==> src/rtl/osc_freq_meter_if.sv <==
// Control/result bundle for osc_freq_meter.
//   master (requester) : drives start, cont, gate_len, ch_sel; reads results
//   slave  (meter)     : reads the controls; drives count_out, ovf, busy, done
//   start     level-sampled measurement request
//   cont      continuous re-arm after every window
//   gate_len  window length in clk cycles (0 = 2^GATE_W)
//   ch_sel    result channel shown on count_out
//   count_out result of channel ch_sel (0 when out of range)
//   ovf       per-channel saturation flags of the last completed window
//   busy      measurement in progress
//   done      one-cycle pulse, new results visible
interface osc_freq_meter_if #(
    parameter int NCH    = 4,
    parameter int CNT_W  = 16,
    parameter int GATE_W = 16,
    parameter int CH_W   = (NCH > 1) ? $clog2(NCH) : 1
);
    logic              start;
    logic              cont;
    logic [GATE_W-1:0] gate_len;
    logic [CH_W-1:0]   ch_sel;
    logic [CNT_W-1:0]  count_out;
    logic [NCH-1:0]    ovf;
    logic              busy;
    logic              done;

    modport master (
        output start, cont, gate_len, ch_sel,
        input  count_out, ovf, busy, done
    );

    modport slave (
        input  start, cont, gate_len, ch_sel,
        output count_out, ovf, busy, done
    );
endinterface

==> src/rtl/osc_freq_meter.sv <==
// Multi-channel oscillator frequency meter: counts rising edges of each
// asynchronous osc_in bit over a programmable gate window of clk cycles.
//   clk    system clock, rising edge
//   rst_n  asynchronous active-low reset
//   ena    block enable; low returns to IDLE and clears the counters
//   osc_in asynchronous oscillator inputs, one per channel
//   bus    control/result bundle (slave side), see osc_freq_meter_if
module osc_freq_meter #(
    parameter int NCH    = 4,
    parameter int CNT_W  = 16,
    parameter int GATE_W = 16
) (
    input  logic           clk,
    input  logic           rst_n,
    input  logic           ena,
    input  logic [NCH-1:0] osc_in,
    osc_freq_meter_if.slave bus
);

    typedef enum logic [1:0] {IDLE, ARM, GATE, LATCH} state_t;

    state_t            state;
    logic [NCH-1:0]    sync1, sync2, hist, rise;
    logic [GATE_W-1:0] timer;
    logic [CNT_W-1:0]  cnt [NCH];
    logic [CNT_W-1:0]  res [NCH];
    logic [NCH-1:0]    pend;
    logic [NCH-1:0]    ovf_r;
    logic              busy_r;
    logic              done_r;
    logic [CNT_W-1:0]  count_mux;

    // Two-flop synchroniser plus history flop per channel.
    always_ff @(posedge clk or negedge rst_n) begin
        if (!rst_n) begin
            sync1 <= '0;
            sync2 <= '0;
            hist  <= '0;
        end else begin
            sync1 <= osc_in;
            sync2 <= sync1;
            hist  <= sync2;
        end
    end

    assign rise = sync2 & ~hist;

    always_ff @(posedge clk or negedge rst_n) begin
        if (!rst_n) begin
            state  <= IDLE;
            timer  <= '0;
            pend   <= '0;
            ovf_r  <= '0;
            busy_r <= 1'b0;
            done_r <= 1'b0;
            for (int unsigned i = 0; i < NCH; i++) begin
                cnt[i] <= '0;
                res[i] <= '0;
            end
        end else begin
            done_r <= 1'b0;
            if (!ena) begin
                state  <= IDLE;
                busy_r <= 1'b0;
                pend   <= '0;
                for (int unsigned i = 0; i < NCH; i++) cnt[i] <= '0;
            end else begin
                case (state)
                    IDLE: begin
                        if (bus.start || bus.cont) begin
                            state  <= ARM;
                            busy_r <= 1'b1;
                        end
                    end
                    ARM: begin
                        pend <= '0;
                        for (int unsigned i = 0; i < NCH; i++) cnt[i] <= '0;
                        // Timer holds remaining GATE cycles minus one; the
                        // wrap of 0-1 gives the 2^GATE_W window for gate_len=0.
                        timer <= bus.gate_len - 1'b1;
                        state <= GATE;
                    end
                    GATE: begin
                        for (int unsigned i = 0; i < NCH; i++) begin
                            if (rise[i]) begin
                                if (cnt[i] == '1) pend[i] <= 1'b1;
                                else              cnt[i]  <= cnt[i] + 1'b1;
                            end
                        end
                        timer <= timer - 1'b1;
                        if (timer == '0) state <= LATCH;
                    end
                    LATCH: begin
                        for (int unsigned i = 0; i < NCH; i++) res[i] <= cnt[i];
                        ovf_r  <= pend;
                        done_r <= 1'b1;
                        if (bus.cont) begin
                            state <= ARM;
                        end else begin
                            state  <= IDLE;
                            busy_r <= 1'b0;
                        end
                    end
                    default: begin
                        state  <= IDLE;
                        busy_r <= 1'b0;
                    end
                endcase
            end
        end
    end

    always_comb begin
        count_mux = '0;
        for (int unsigned i = 0; i < NCH; i++) begin
            if (32'(bus.ch_sel) == i) count_mux = res[i];
        end
    end

    assign bus.count_out = count_mux;
    assign bus.ovf       = ovf_r;
    assign bus.busy      = busy_r;
    assign bus.done      = done_r;

endmodule

==> src/flat_wrapper.sv <==
// flat-port wrapper written by rule: the top's interface ports become plain ports
module osc_freq_meter_flat 
#(
    parameter int NCH    = 4,
    parameter int CNT_W  = 16,
    parameter int GATE_W = 16
)
  (clk, rst_n, ena, osc_in, bus_start, bus_cont, bus_gate_len, bus_ch_sel, bus_count_out, bus_ovf, bus_busy, bus_done);
  osc_freq_meter_if #(.NCH(NCH), .CNT_W(CNT_W), .GATE_W(GATE_W)) bus_i ();
  input  logic clk;
  input  logic rst_n;
  input  logic ena;
  input  logic [NCH-1:0] osc_in;
  input wire logic [$bits(bus_i.start)-1:0] bus_start;
  input wire logic [$bits(bus_i.cont)-1:0] bus_cont;
  input wire logic [$bits(bus_i.gate_len)-1:0] bus_gate_len;
  input wire logic [$bits(bus_i.ch_sel)-1:0] bus_ch_sel;
  output wire logic [$bits(bus_i.count_out)-1:0] bus_count_out;
  output wire logic [$bits(bus_i.ovf)-1:0] bus_ovf;
  output wire logic [$bits(bus_i.busy)-1:0] bus_busy;
  output wire logic [$bits(bus_i.done)-1:0] bus_done;
  assign bus_i.start = bus_start;
  assign bus_i.cont = bus_cont;
  assign bus_i.gate_len = bus_gate_len;
  assign bus_i.ch_sel = bus_ch_sel;
  assign bus_count_out = bus_i.count_out;
  assign bus_ovf = bus_i.ovf;
  assign bus_busy = bus_i.busy;
  assign bus_done = bus_i.done;
  osc_freq_meter #(.NCH(NCH), .CNT_W(CNT_W), .GATE_W(GATE_W)) u_core (.clk(clk), .rst_n(rst_n), .ena(ena), .osc_in(osc_in), .bus(bus_i));
endmodule
==> config.mk <==
export PLATFORM = ihp-sg13g2
export DESIGN_NAME = osc_freq_meter_flat
export DESIGN_NICKNAME = d
export VERILOG_FILES = /design/src/rtl/osc_freq_meter_if.sv /design/src/rtl/osc_freq_meter.sv /design/src/flat_wrapper.sv
export SDC_FILE = /design/constraint.sdc
export NUM_CORES = 1
export LEC_CHECK = 0
export BUFFER_PORTS_ARGS = -buffer_cell sg13g2_buf_2
export CAP_MARGIN = 5
export CORE_MARGIN = 25
export CORE_UTILIZATION = 35
export CTS_CLUSTER_DIAMETER = 200
export DETAILED_ROUTE_END_ITERATION = 7
export SYNTH_ARGS = -nofsm -noshare
export SYNTH_HDL_FRONTEND = slang
export SYNTH_SLANG_ARGS = --single-unit
==> constraint.sdc <==
create_clock -name clk -period 4.4 [get_ports clk]
set_clock_uncertainty 0.2 [all_clocks]
set_input_delay 0.88 -clock clk [delete_from_list [all_inputs] [get_ports clk]]
set_output_delay 0.88 -clock clk [all_outputs]
set_load 0.02 [all_outputs]
# Word level (Yosys, flattened, before mapping)
# Index checks and enable logic that the tools add are counted.
# classes
n_reduce_logical	17
bitwise_logic	2
n_eq_ne	27
n_mux	36
addsub	6
# op_table
cell	count
16-bit two-way mux	12
64-bit one-hot mux with 2 select lines	1
16-bit by 1-bit adder with 16-bit output (second input constant)	4
16-bit equality test (second input constant)	4
64-bit two-way mux	1
16-bit one-hot mux with 2 select lines	1
16-bit by 1-bit subtractor with 16-bit output (second input constant)	2
3-bit by 2-bit inequality test with 1-bit output (second input constant)	10
3-bit AND reduction	9
16-bit zero test	1
3-bit inequality test (second input constant)	5
1-bit two-way mux	14
2-bit equality test (second input constant)	4
2-bit one-hot mux with 4 select lines	1
4-bit one-hot mux with 2 select lines	1
2-bit two-way mux	3
3-bit by 1-bit inequality test with 1-bit output (second input constant)	2
2-bit AND reduction	3
4-bit bitwise AND	1
2-bit by 1-bit equality test with 1-bit output (second input constant)	2
2-bit zero test	2
4-bit two-way mux	1
4-bit NOT	1
1-bit one-hot mux with 2 select lines	1
other kinds (2)	2
# totals
inputBits	27
ff_bits	168
elab_cells	108

# Longest topological paths before layout
# Gate-level depths: netlist (run 1).
# depth
word_depth	5
mapped_depth	10

# Worst setup path after synthesis (run 1)
# Ideal clock, no wire load.
# synth_path
path_type	input to output
startpoint	in bus_ch_sel[0]
endpoint	out bus_count_out[10]
path_slack_ns	1.536
cell_stages	3
required_ns	3.320
n_path_buf	2
arrival_time_ns	1.784
path_cell_list	buf_1 -> buf_1 -> mux4_1
# synth_between
elab_chain_cells	5
# synth_rtl
item	line_no	source
start, declared	flat_wrapper.sv:17	input wire logic [$bits(bus_i.ch_sel)-1:0] bus_ch_sel;
2-bit zero test	osc_freq_meter.sv:116	if (32'(bus.ch_sel) == i) count_mux = res[i];
16-bit two-way mux (3 in a row)	osc_freq_meter.sv:116	
16-bit two-way mux *	osc_freq_meter.sv:116	
end, declared	flat_wrapper.sv:18	output wire logic [$bits(bus_i.count_out)-1:0] bus_count_out;
# Every way passes the cells marked *; elsewhere a longest branch is shown, timed or not.

# Worst setup path after layout (run 1)
# layout_path
startpoint	in bus_ch_sel[0]
endpoint	out bus_count_out[7]
# Same word-level chain as after synthesis.

==> summary.md, run 1 <==
| Metric | Value |
|---|---|
| Rows | `55` |
| Crit. End Element | `output pin` |
| Hold/Removal Path Class | `reg2reg` |
| Seq cells post-synth | `between 150 and 200` |
| Netlist cell types | `35` |
| H-tree depth | `5` |
| Register area share after synthesis | `52.0%` |
| CP max FO | `8` |
| Yosys warns | `1` |
| Failing checks | `fanout limit` |
| Hold Crit Endpoint | `u_core.hist[2]` |
| Starting Density | `about 36%` |
| Most common cell after layout, fill and taps aside | `dfrbpq_1` |
| Placed cells | `916` |
| Avg Cell Area, Syn | `around 18 um2` |
| Startpoint Class | `primary input` |
| Tapcell Cnt | `0` |
| Max rail drop VDD | `3.23 mV` |
| Initial antenna violation count | `0` |
| Slew at the pin closest to its max-slew limit | `between 500 and 600 ps` |
| Power Density | `roughly 240 nW/um2` |
| Hold Violations, Final | `0` |
| Clk buf depth | `3` |
| Core ar. | `about 44,000 um2` |
| Main synth FF type | `dfrbpq_1` |
| Hold Crit Start | `u_core.sync2[2]` |
| Cts bufs inserted | `a little under 50` |
| 1st-iter DRT viols | `361` |
| Vert. Die Dim | `roughly 260 um` |
| NumNets Final | `~1,000` |
| Max-slew violation count | `0` |
| Syn Nets | `around 900` |
| RSZ-0062 raised after global routing | `false` |
| Final min period | `2890 ps` |
| DPL Wire Length | `around 22 mm` |
| Slew HR | `77.8%` |
| Die area | `between 60,000 and 70,000 um2` |
| Clock Latency Late Sink | `370 ps` |
| Status | `complete, but fails checks` |
| Antenna Nets Post-Route | `0` |
| Clock transition at path regs | `20 ps` |
| Io pins | `49` |
| Worst reg2reg path depth | `9` |
| Largest net degree at the start of global routing | `17` |
| Fmax | `roughly 350 MHz` |
| CTS tree | `built` |
| Yosys top cell area share | `roughly 52%` |
| Post-CTS setup buffers | `0` |
| Final Cell Area | `between 15,000 and 20,000 um2` |
| Mapped Area | `between 15,000 and 20,000 um2` |
| Die W | `around 260 um` |
| Max cap viols | `0` |
| Final TNS setup | `0 ps` |
| Drt total wl | `roughly 30 mm` |
| Worst Path Required | `3320 ps` |
| Most frequent cells in the layout | `dfrbpq_1 (168), o21ai_1 (88), mux2_1 (77)` |
| Global-route wire length before repair | `roughly 46 mm` |
| Share of cells above drive strength 1 | `a little over a tenth` |
| CTS Root Buffer Type | `buf_8` |
| Port bufs | `between 40 and 50` |
| Grt ovf | `0` |
| Crit Path Category | `in2out` |
| RR Endpoint | `u_core.timer[10]` |
| Hold path depth | `0` |
| Routability cong. | `between 0.4 and 0.5` |
| Total track usage | `under 10%` |
| Vias | `between 6,000 and 7,000` |
| Gate Count Post-Synth | `870` |
| Placement Cell Area | `approximately 16,000 um2` |
| Critical path arrival | `approximately 1800 ps` |
| Routed WL per cell | `around 30 um` |
| Synth-to-layout area growth | `11.9%` |
| Final setup violation count | `0` |
| Tcrit/Tclk final | `65.6%` |
| Initial DRT Pass Iterations | `5` |
| N_diodes | `0` |
| Synth area leaders | `dfrbpq_1 (52%), mux2_1 (8.8%), o21ai_1 (5.0%), mux4_1 (3.9%), nor2_1 (3.2%)` |
| Number of global-route vias before repair | `around 6,700` |
| Pleak | `approximately 1800 nW` |
| Clock Sinks | `between 150 and 200` |
| DRC | `0` |
| Reg2Reg Launch Point | `u_core.state[0]` |
| FF-to-FF setup slack | `around 2000 ps` |
| Drt via density | `between 6 and 7` |
| Finished Layout Cells | `between 900 and 1,000` |
| Post-cts sizing count | `0` |
| Pins over their fanout limit | `1` |
| Post-synth top area cell | `dfrbpq_1` |
-- what timing repair did --
item,in CTS,in global routing
endpoints found under the hold margin,4,0
hold buffers,4,0
setup endpoints to repair,0,0
-- layer usage --
layer	share of wire (%)	vias up	wire length, um	global-route usage (%)
Metal5	0	-	0	0
Metal3	47	92	13700	9.58
Metal2	52	3013	15200	13.5
Metal1	-	3405	-	-
Metal4	2.0	0	577	0.0375
-- area by class of cell --
type / count / area (um2)
timing repair buffer: 127 / 1050
inverter: 31 / 169
clock buffer: 49 / 1500
multi-input combinational: 594 / 6730
clock inverter: 8 / 43.5
fill: 2663 / 26400
sequential: 168 / 8230
-- power breakdown --
group	switching (mW)	internal, mW
clock network	0.502	1.08
logic	0.229	0.157
registers	0.0576	2.19
-- synthesized netlist by cell type, types with 15 or more instances --
cell type	instances
buf_1	49
inv_1	31
nand4_1	15
nand2b_1	18
nand2_1	68
buf_2	19
nor2_1	69
and2_1	27
mux4_1	16
mux2_1	77
nand3_1	34
nor3_1	23
o21ai_1	88
a21oi_1	49
a21o_1	16
dfrbpq_1	168
-- sequential cells by signal, summed over array words and instances (netlist names) --
name,count
u_core.cnt,64
u_core.res,64
u_core.timer,16
u_core.bus.ovf,4
u_core.hist,4
u_core.pend,4
u_core.sync1,4
u_core.sync2,4
u_core.state,2
u_core.bus.busy,1
u_core.bus.done,1
-- worst max-delay path, stage by stage --
cell	delay, ps
buf_2	180
buf_1	330
mux4_1	310
buf_2	110
-- logic make-up (layout without fill, tap and decap cells) --
group	count (synthesis)	in the layout	synth area share, %
AOI/OAI and AO/OA	168	168	10.3
muxes	94	94	12.8
and+or+nand+nor	315	315	17.8
xor gates and xnor gates	17	17	1.56
DFF	168	168	52.0
buffers and inverters	108	215	5.51
-- worst max-delay path by stage --
| stage | from | end | slack, ps |
|---|---|---|---|
| 5_1_grt | bus_ch_sel[0] | bus_count_out[7] | 1460 |
| 6_report | bus_ch_sel[0] | bus_count_out[7] | 1510 |
| 2_1_floorplan | bus_ch_sel[0] | bus_count_out[10] | 1540 |
| 3_5_place_dp | bus_ch_sel[0] | bus_count_out[5] | 1500 |
| 3_3_place_gp | bus_ch_sel[0] | bus_count_out[5] | 1520 |
| 4_1_cts | bus_ch_sel[0] | bus_count_out[5] | 1500 |
-- stage by stage --
step	utilization [%]	total power [mW]	hold WS, ps	setup WS, ps
floorplan	-	2.54	-16.4	1540
global placement	36.5	2.64	-15.4	1520
detailed placement	36.5	2.65	-15.8	1500
CTS	40.2	4.23	5.65	1500
global route	40.2	4.35	9.88	1460
finish	40.2	4.22	4.20	1510
(Power assumes the default switching activity.)
==> run 2, diff against run 1 <==
==> constraint.sdc (replaced) <==
create_clock -name clk -period 2.4 [get_ports clk]
set_clock_uncertainty 0.2 [all_clocks]
set_input_delay 0.48 -clock clk [delete_from_list [all_inputs] [get_ports clk]]
set_output_delay 0.48 -clock clk [all_outputs]
set_load 0.02 [all_outputs]
==> run 2 against run 1 <==
Compared with the run above: the run still ends with fanout limit unresolved; first-iteration DRC count shrank 6.9%; critical path depth grew 3; clock power grew 82%; design area grew 0.98%; sequential cell count is the same; largest cell class unchanged.
==> summary.md, run 2 (synthesized netlist as in run 1, its figures left out) <==
| Metric | Value |
|---|---|
| Fmax | `488 MHz` |
| CP top delay family | `simple AND/OR/NAND/NOR gates` |
| Util after Layout | `40.6% (+0.39 points)` |
| Die W | `263 um (unchanged)` |
| Pleak | `1740 nW (-0.60%)` |
| H-tree depth | `5 (unchanged)` |
| Pins over their fanout limit | `1 (unchanged)` |
| Slew HR | `84.2% (+6.3 points)` |
| Initial antenna violation count | `0 (unchanged)` |
| Initial DRT Pass Iterations | `4 (-1)` |
| 1st-iter DRT viols | `336 (-6.9%)` |
| Wl on Metal2 | `15.1 mm (-0.50%)` |
| Max-slew violation count | `0 (unchanged)` |
| Tapcell Cnt | `0 (unchanged)` |
| Clock Sinks | `168 (unchanged)` |
| N_diodes | `0 (unchanged)` |
| Slowest cell on crit path | `o21ai_1` |
| Clock Latency Late Sink | `370 ps (about the same)` |
| Final min period | `between 2000 and 2500 ps` |
| Most common cell after layout, fill and taps aside | `dfrbpq_1` |
| CTS Root Buffer Type | `buf_8` |
| Crit path top cell by count | `o21ai_1` |
| Final Cell Area | `17,900 um2 (+0.98%)` |
| Hold Violations, Final | `0 (unchanged)` |
| DPL Wire Length | `22.1 mm (-1.0%)` |
| Vias | `6,475 (-0.54%)` |
| Share of cells above drive strength 1 | `11.7% (+1.0 points)` |
| # hold bufs at CTS | `8 (+4)` |
| RSZ-0062 raised after global routing | `false` |
| Metal4 WL | `414 um (-28%)` |
| DRC | `0 (unchanged)` |
| Post-CTS setup buffers | `0 (unchanged)` |
| Synth-to-layout area growth | `13.0%` |
| Largest net degree at the start of global routing | `17 (unchanged)` |
| Fillcell total | `2,674 (+0.41%)` |
| Most frequent cells in the layout | `dfrbpq_1 (168), o21ai_1 (88), mux2_1 (77)` |
| Routed WL per cell | `29.2 um (-3.2%)` |
| Critical path arrival | `2100 ps (+290 ps)` |
| Power Density | `433 nW/um2 (+82%)` |
| Startpoint Class | `flip-flop` |
| Cts bufs inserted | `49 (unchanged)` |
| Antenna Nets Post-Route | `0 (unchanged)` |
| Failing checks | `fanout limit` |
| Status | `complete, but fails checks` |
| Routability cong. | `0.491 (about the same)` |
| Clock transition at path regs | `30 ps (about the same)` |
| Total track usage | `5.62% (-0.079 points)` |
| Largest regs | `u_core.cnt: 64 flops, u_core.res: 64 flops, u_core.timer: 16 flops` |
| NumNets Final | `1,014 (+1.6%)` |
| Crit. End Element | `flip-flop` |
| Post-cts sizing count | `0 (unchanged)` |
| Drt total wl | `29.0 mm (-1.6%)` |
| Max rail drop VDD | `5.24 mV (+62%)` |
| Clk buf depth | `3 (unchanged)` |
| Largest stage delay, worst path | `340 ps (about the same)` |
| Port bufs | `48 (unchanged)` |
| Rows | `55 (unchanged)` |
| Tcrit/Tclk final | `between 80% and 90%` |
| Io pins | `49 (unchanged)` |
| Starting Density | `35.9% (unchanged)` |
| Hold/Removal Path Class | `reg2reg` |
| Global-route wire length before repair | `45.7 mm (about the same)` |
| Placement Cell Area | `16,200 um2 (+0.68%)` |
| CTS tree | `built` |
| Final TNS setup | `0 ps (unchanged)` |
| Grt ovf | `0 (unchanged)` |
| Crit Path Category | `reg2reg` |
| Slew at the pin closest to its max-slew limit | `397 ps (-159 ps)` |
| Metal3 wire length | `13.5 mm (-1.7%)` |
| Number of global-route vias before repair | `6,731 (+0.27%)` |
| WP buf/inv | `1 (-2)` |
| CP max FO | `8 (unchanged)` |
| Cells along the critical path | `nand3_1 > nor4_2 > nand4_1 > o21ai_1 > buf_1 > o21ai_1 > o21ai_1` |
| Final setup violation count | `0 (unchanged)` |
| Drt via density | `6.52 (-2.1%)` |
| Core ar. | `44,100 um2 (unchanged)` |
| Worst Path Required | `2450 ps (-870 ps)` |
| Die area | `69,000 um2 (unchanged)` |
| Max cap viols | `0 (unchanged)` |
| Vert. Die Dim | `263 um (unchanged)` |
[run 2: cell count changes in the layout (fill, tap and decap cells not counted), sizes merged]
| cell | change |
|---|---|
| dlygate4sd3 | +4 |
| buf | +12 |
[run 2: final timing paths]
path	to	slack, ps	cells past startpoint	from
setup reg to reg	u_core.cnt[53]	350	7	u_core.cnt[48]
hold / removal	u_core.hist[2]	6	0	u_core.sync2[2]
setup / recovery	u_core.cnt[53]	350	7	u_core.cnt[48]
min in group asynchronous	u_core.cnt[46]	110	1	rst_n
hold reg to reg	u_core.hist[2]	6	0	u_core.sync2[2]
max in group asynchronous	u_core.cnt[40]	1210	4	rst_n
[run 2: worst register-to-register path: stages, from the launching register on]
cell and delay (ps):
dfrbpq_1 250, nand3_1 280, nor4_2 250, nand4_1 280, o21ai_1 340, buf_1 200
o21ai_1 90, o21ai_1 40
[run 2: stage by stage]
step                total power [mW]  setup slack (ps)  hold WS, ps  cells
finish                          7.76               349         5.69    993
global placement                4.86               394        -15.0    928
CTS                             7.78               347         8.79    993
global route                    8.01               113         17.4    993
detailed placement              4.88               357        -15.8    928
floorplan                       4.66               336        -16.4    870
[run 2: layer usage]
layer   up-vias  track usage [%]  part of all wire (%)
Metal3       80             9.45                    46
Metal2     2965             13.4                    52
Metal4        0           0.0187                   1.4
Metal5        -                0                     0
Metal1     3430                -                     -
[run 2: report_power, final]
part           switching (mW)  internal [mW]
registers               0.110           4.02
clock network           0.912           1.99
logic                   0.428          0.302
[run 2: cell type report]
| type | count | area [um2] | share of cell area [%] |
|---|---|---|---|
| clock inverter | 8 | 43.5 | 0.243 |
| sequential | 168 | 8230 | 46.0 |
| clock buffer | 49 | 1500 | 8.41 |
| inverter | 31 | 169 | 0.943 |
| timing repair buffer | 143 | 1220 | 6.81 |
| multi-input combinational | 594 | 6730 | 37.6 |
==> run 3, diff against run 2 <==
--- a/config.mk
+++ b/config.mk
@@ -9,6 +9,7 @@
 export CAP_MARGIN = 5
 export CORE_MARGIN = 25
 export CORE_UTILIZATION = 35
+export CTS_BUF_LIST = sg13g2_buf_4
 export CTS_CLUSTER_DIAMETER = 200
 export DETAILED_ROUTE_END_ITERATION = 7
 export SYNTH_ARGS = -nofsm -noshare
==> run 3 against run 2 <==
Compared with the run above: critical path depth unchanged; non-clock buffer count unchanged; utilization decreased by 1.8 points; design area decreased by 4.4%; maximum frequency decreased by 0.26%; clock power decreased by 50%; total power decreased by 19%; the flow still finishes with violations (fanout limit); wire length decreased by 0.65%; sequential power about the same; clock-buffer cell count unchanged; register-to-register slack about the same.
==> summary.md, run 3 (synthesized netlist as in run 1, its figures left out) <==
| Metric | Value |
|---|---|
| Status | `complete, but fails checks` |
| Failing checks | `fanout limit` |
| Pleak | `1760 nW (+1.1%)` |
| Most frequent cells in the layout | `dfrbpq_1 (168), o21ai_1 (88), mux2_1 (77)` |
| Crit. End Element | `flip-flop` |
| Initial antenna violation count | `0 (unchanged)` |
| Cts bufs inserted | `49 (unchanged)` |
| RSZ-0062 raised after global routing | `false` |
| Max cap viols | `0 (unchanged)` |
| Starting Density | `35.9% (unchanged)` |
| Largest regs | `u_core.cnt: 64 flops, u_core.res: 64 flops, u_core.timer: 16 flops` |
| Global-route wire length before repair | `45.3 mm (-0.85%)` |
| Slew HR | `84.3% (+0.099 points)` |
| N_diodes | `0 (unchanged)` |
| Final min period | `2060 ps (+5.33 ps)` |
| Hold Crit Start | `u_core.sync2[2]` |
| Gr busiest metal | `Metal2` |
| Share of cells above drive strength 1 | `11.7% (unchanged)` |
| Critical path arrival | `2120 ps (+20 ps)` |
| Clk buf depth | `3 (unchanged)` |
| Post-cts sizing count | `0 (unchanged)` |
| Tapcell Cnt | `0 (unchanged)` |
| Reg2Reg Launch Point | `u_core.cnt[48]` |
| Slew at the pin closest to its max-slew limit | `394 ps (-2.49 ps)` |
| NumNets Final | `1,014 (unchanged)` |
| Post-CTS setup buffers | `0 (unchanged)` |
| DRC | `0 (unchanged)` |
| Routed WL per cell | `29.0 um (-0.65%)` |
| Die W | `263 um (unchanged)` |
| Startpoint Class | `flip-flop` |
| Hold/Removal Path Class | `reg2reg` |
| Fillcell total | `2,750 (+2.8%)` |
| H-tree depth | `5 (unchanged)` |
| Int Pwr | `5.06 mW (-20%)` |
| Setup ws final | `344 ps (-5.33 ps)` |
| Port bufs | `48 (unchanged)` |
| Antenna Nets Post-Route | `0 (unchanged)` |
| Metal3 GRT Util | `9.52% (+0.069 points)` |
| Routability cong. | `0.491 (unchanged)` |
| Io pins | `49 (unchanged)` |
| Hold Crit Endpoint | `u_core.hist[2]` |
| Slowest cell on crit path | `o21ai_1` |
| 1st-iter DRT viols | `324 (-3.6%)` |
| Placed cells | `928 (unchanged)` |
| Pins over their fanout limit | `1 (unchanged)` |
| Clock power frac | `22.9% (-15 points)` |
| Dpl ws | `357 ps (unchanged)` |
| Area of the multi-input gates | `6730 um2 (unchanged)` |
| Core ar. | `44,100 um2 (unchanged)` |
| Finished Layout Cells | `993 (unchanged)` |
| Clock transition at path regs | `40 ps (about the same)` |
| DPL Wire Length | `22.1 mm (unchanged)` |
| Psw | `1.22 mW (-16%)` |
| Final setup violation count | `0 (unchanged)` |
| Clock Latency Late Sink | `390 ps (+20 ps)` |
| Metal2 Use GR | `13.0% (-0.37 points)` |
| Hold Violations, Final | `0 (unchanged)` |
| Max-slew violation count | `0 (unchanged)` |
| Tcrit/Tclk final | `85.7% (+0.22 points)` |
| Comb pwr share | `11.6% (+2.2 points)` |
| Share of total power in sequential cells | `65.5% (+12 points)` |
| Total track usage | `5.55% (-0.064 points)` |
| Die area | `69,000 um2 (unchanged)` |
| Hold path depth | `0 (unchanged)` |
| Rows | `55 (unchanged)` |
| Switch share | `19.4% (+0.71 points)` |
| Number of global-route vias before repair | `6,714 (-0.25%)` |
| Largest net degree at the start of global routing | `17 (unchanged)` |
| Metal4 GRT Util | `0.0187% (unchanged)` |
| Max rail drop VDD | `4.50 mV (-14%)` |
| Initial DRT Pass Iterations | `4 (unchanged)` |
| Cells along the critical path | `nand3_1 > nor4_2 > nand4_1 > o21ai_1 > buf_1 > o21ai_1 > o21ai_1` |
| Worst Path Required | `2470 ps (+20 ps)` |
| Power Density | `367 nW/um2 (-15%)` |
| Grt ovf | `0 (unchanged)` |
| Clock Sinks | `168 (unchanged)` |
| CP max FO | `8 (unchanged)` |
| Crit path top cell by count | `o21ai_1` |
| RR Endpoint | `u_core.cnt[53]` |
| Most common cell after layout, fill and taps aside | `dfrbpq_1` |
| FF-to-FF setup slack | `340 ps (about the same)` |
| Final TNS setup | `0 ps (unchanged)` |
| Synth-to-layout area growth | `8.02%` |
| Largest stage delay, worst path | `340 ps (about the same)` |
| Drt total wl | `28.8 mm (-0.65%)` |
| Fmax | `486 MHz (-0.26%)` |
| Crit Path Category | `reg2reg` |
| Sequential cell area | `8230 um2 (unchanged)` |
| CTS tree | `built` |
| CTS Root Buffer Type | `buf_4` |
| Vert. Die Dim | `263 um (unchanged)` |
| Hold slack | `8.68 ps (+2.98 ps)` |
| Drt via density | `6.54 (+0.25%)` |
| Worst reg2reg path depth | `7 (unchanged)` |
| Vias | `6,491 (+0.25%)` |
[run 3: cell count changes in the layout (fill, tap and decap cells not counted)]
cell,change
buf_4,+49
buf_16,-16
buf_8,-33
[run 3: power groups by stage]
stage | registers (mW) | clock network (mW) | logic [mW]
2_1_floorplan | 4.11 | 0 | 0.548
3_3_place_gp | 4.15 | 0 | 0.706
3_5_place_dp | 4.16 | 0 | 0.720
4_1_cts | 4.11 | 1.46 | 0.729
5_1_grt | 4.13 | 1.59 | 0.808
6_report | 4.11 | 1.44 | 0.727
[run 3: worst max path at each step]
stage	startpoint	to	slack, ps	cells after the start
final	u_core.cnt[48]	u_core.cnt[53]	340	7
after detailed placement	u_core.cnt[48]	u_core.cnt[50]	360	7
after floorplan	bus_ch_sel[0]	bus_count_out[10]	340	3
after global routing	u_core.cnt[48]	u_core.cnt[49]	110	7
after CTS	u_core.cnt[48]	u_core.cnt[50]	340	7
after global placement	bus_ch_sel[0]	bus_count_out[4]	390	4
[run 3: final cells by class]
class,count,area share [%]
clock buffers,49,4.16
clock inverters,8,0.255
inverters,31,0.987
multi-input cells,594,39.3
flip-flops and latches,168,48.1
repair buffers,143,7.13
[run 3: per-stage QoR]
| stage | power [mW] | utilization (%) | area [um2] |
|---|---|---|---|
| floorplan | 4.66 | - | 15800 |
| detailed placement | 4.88 | 36.8 | 16200 |
| finish | 6.28 | 38.8 | 17100 |
| global route | 6.52 | 38.8 | 17100 |
| global placement | 4.86 | 36.8 | 16200 |
| CTS | 6.30 | 38.8 | 17100 |
[run 3: what timing repair did]
| item | CTS | global route |
|---|---|---|
| hold buffers | 8 | 0 |
| endpoints found under the hold margin | 8 | 0 |
| endpoints found under the setup margin | 0 | 0 |
[run 3: critical path: cells and delay by family (launching register included)]
family / cells / cell delay [ps]
simple gates: 3 / 810
flops: 1 / 260
buf+inv: 1 / 190
compound gates: 3 / 470
[run 3: per-layer routing]
metal | routed length [um] | part of all wire [%]
Metal4 | 338 | 1.2
Metal5 | 20 | 0.070
Metal2 | 14900 | 52
Metal3 | 13500 | 47
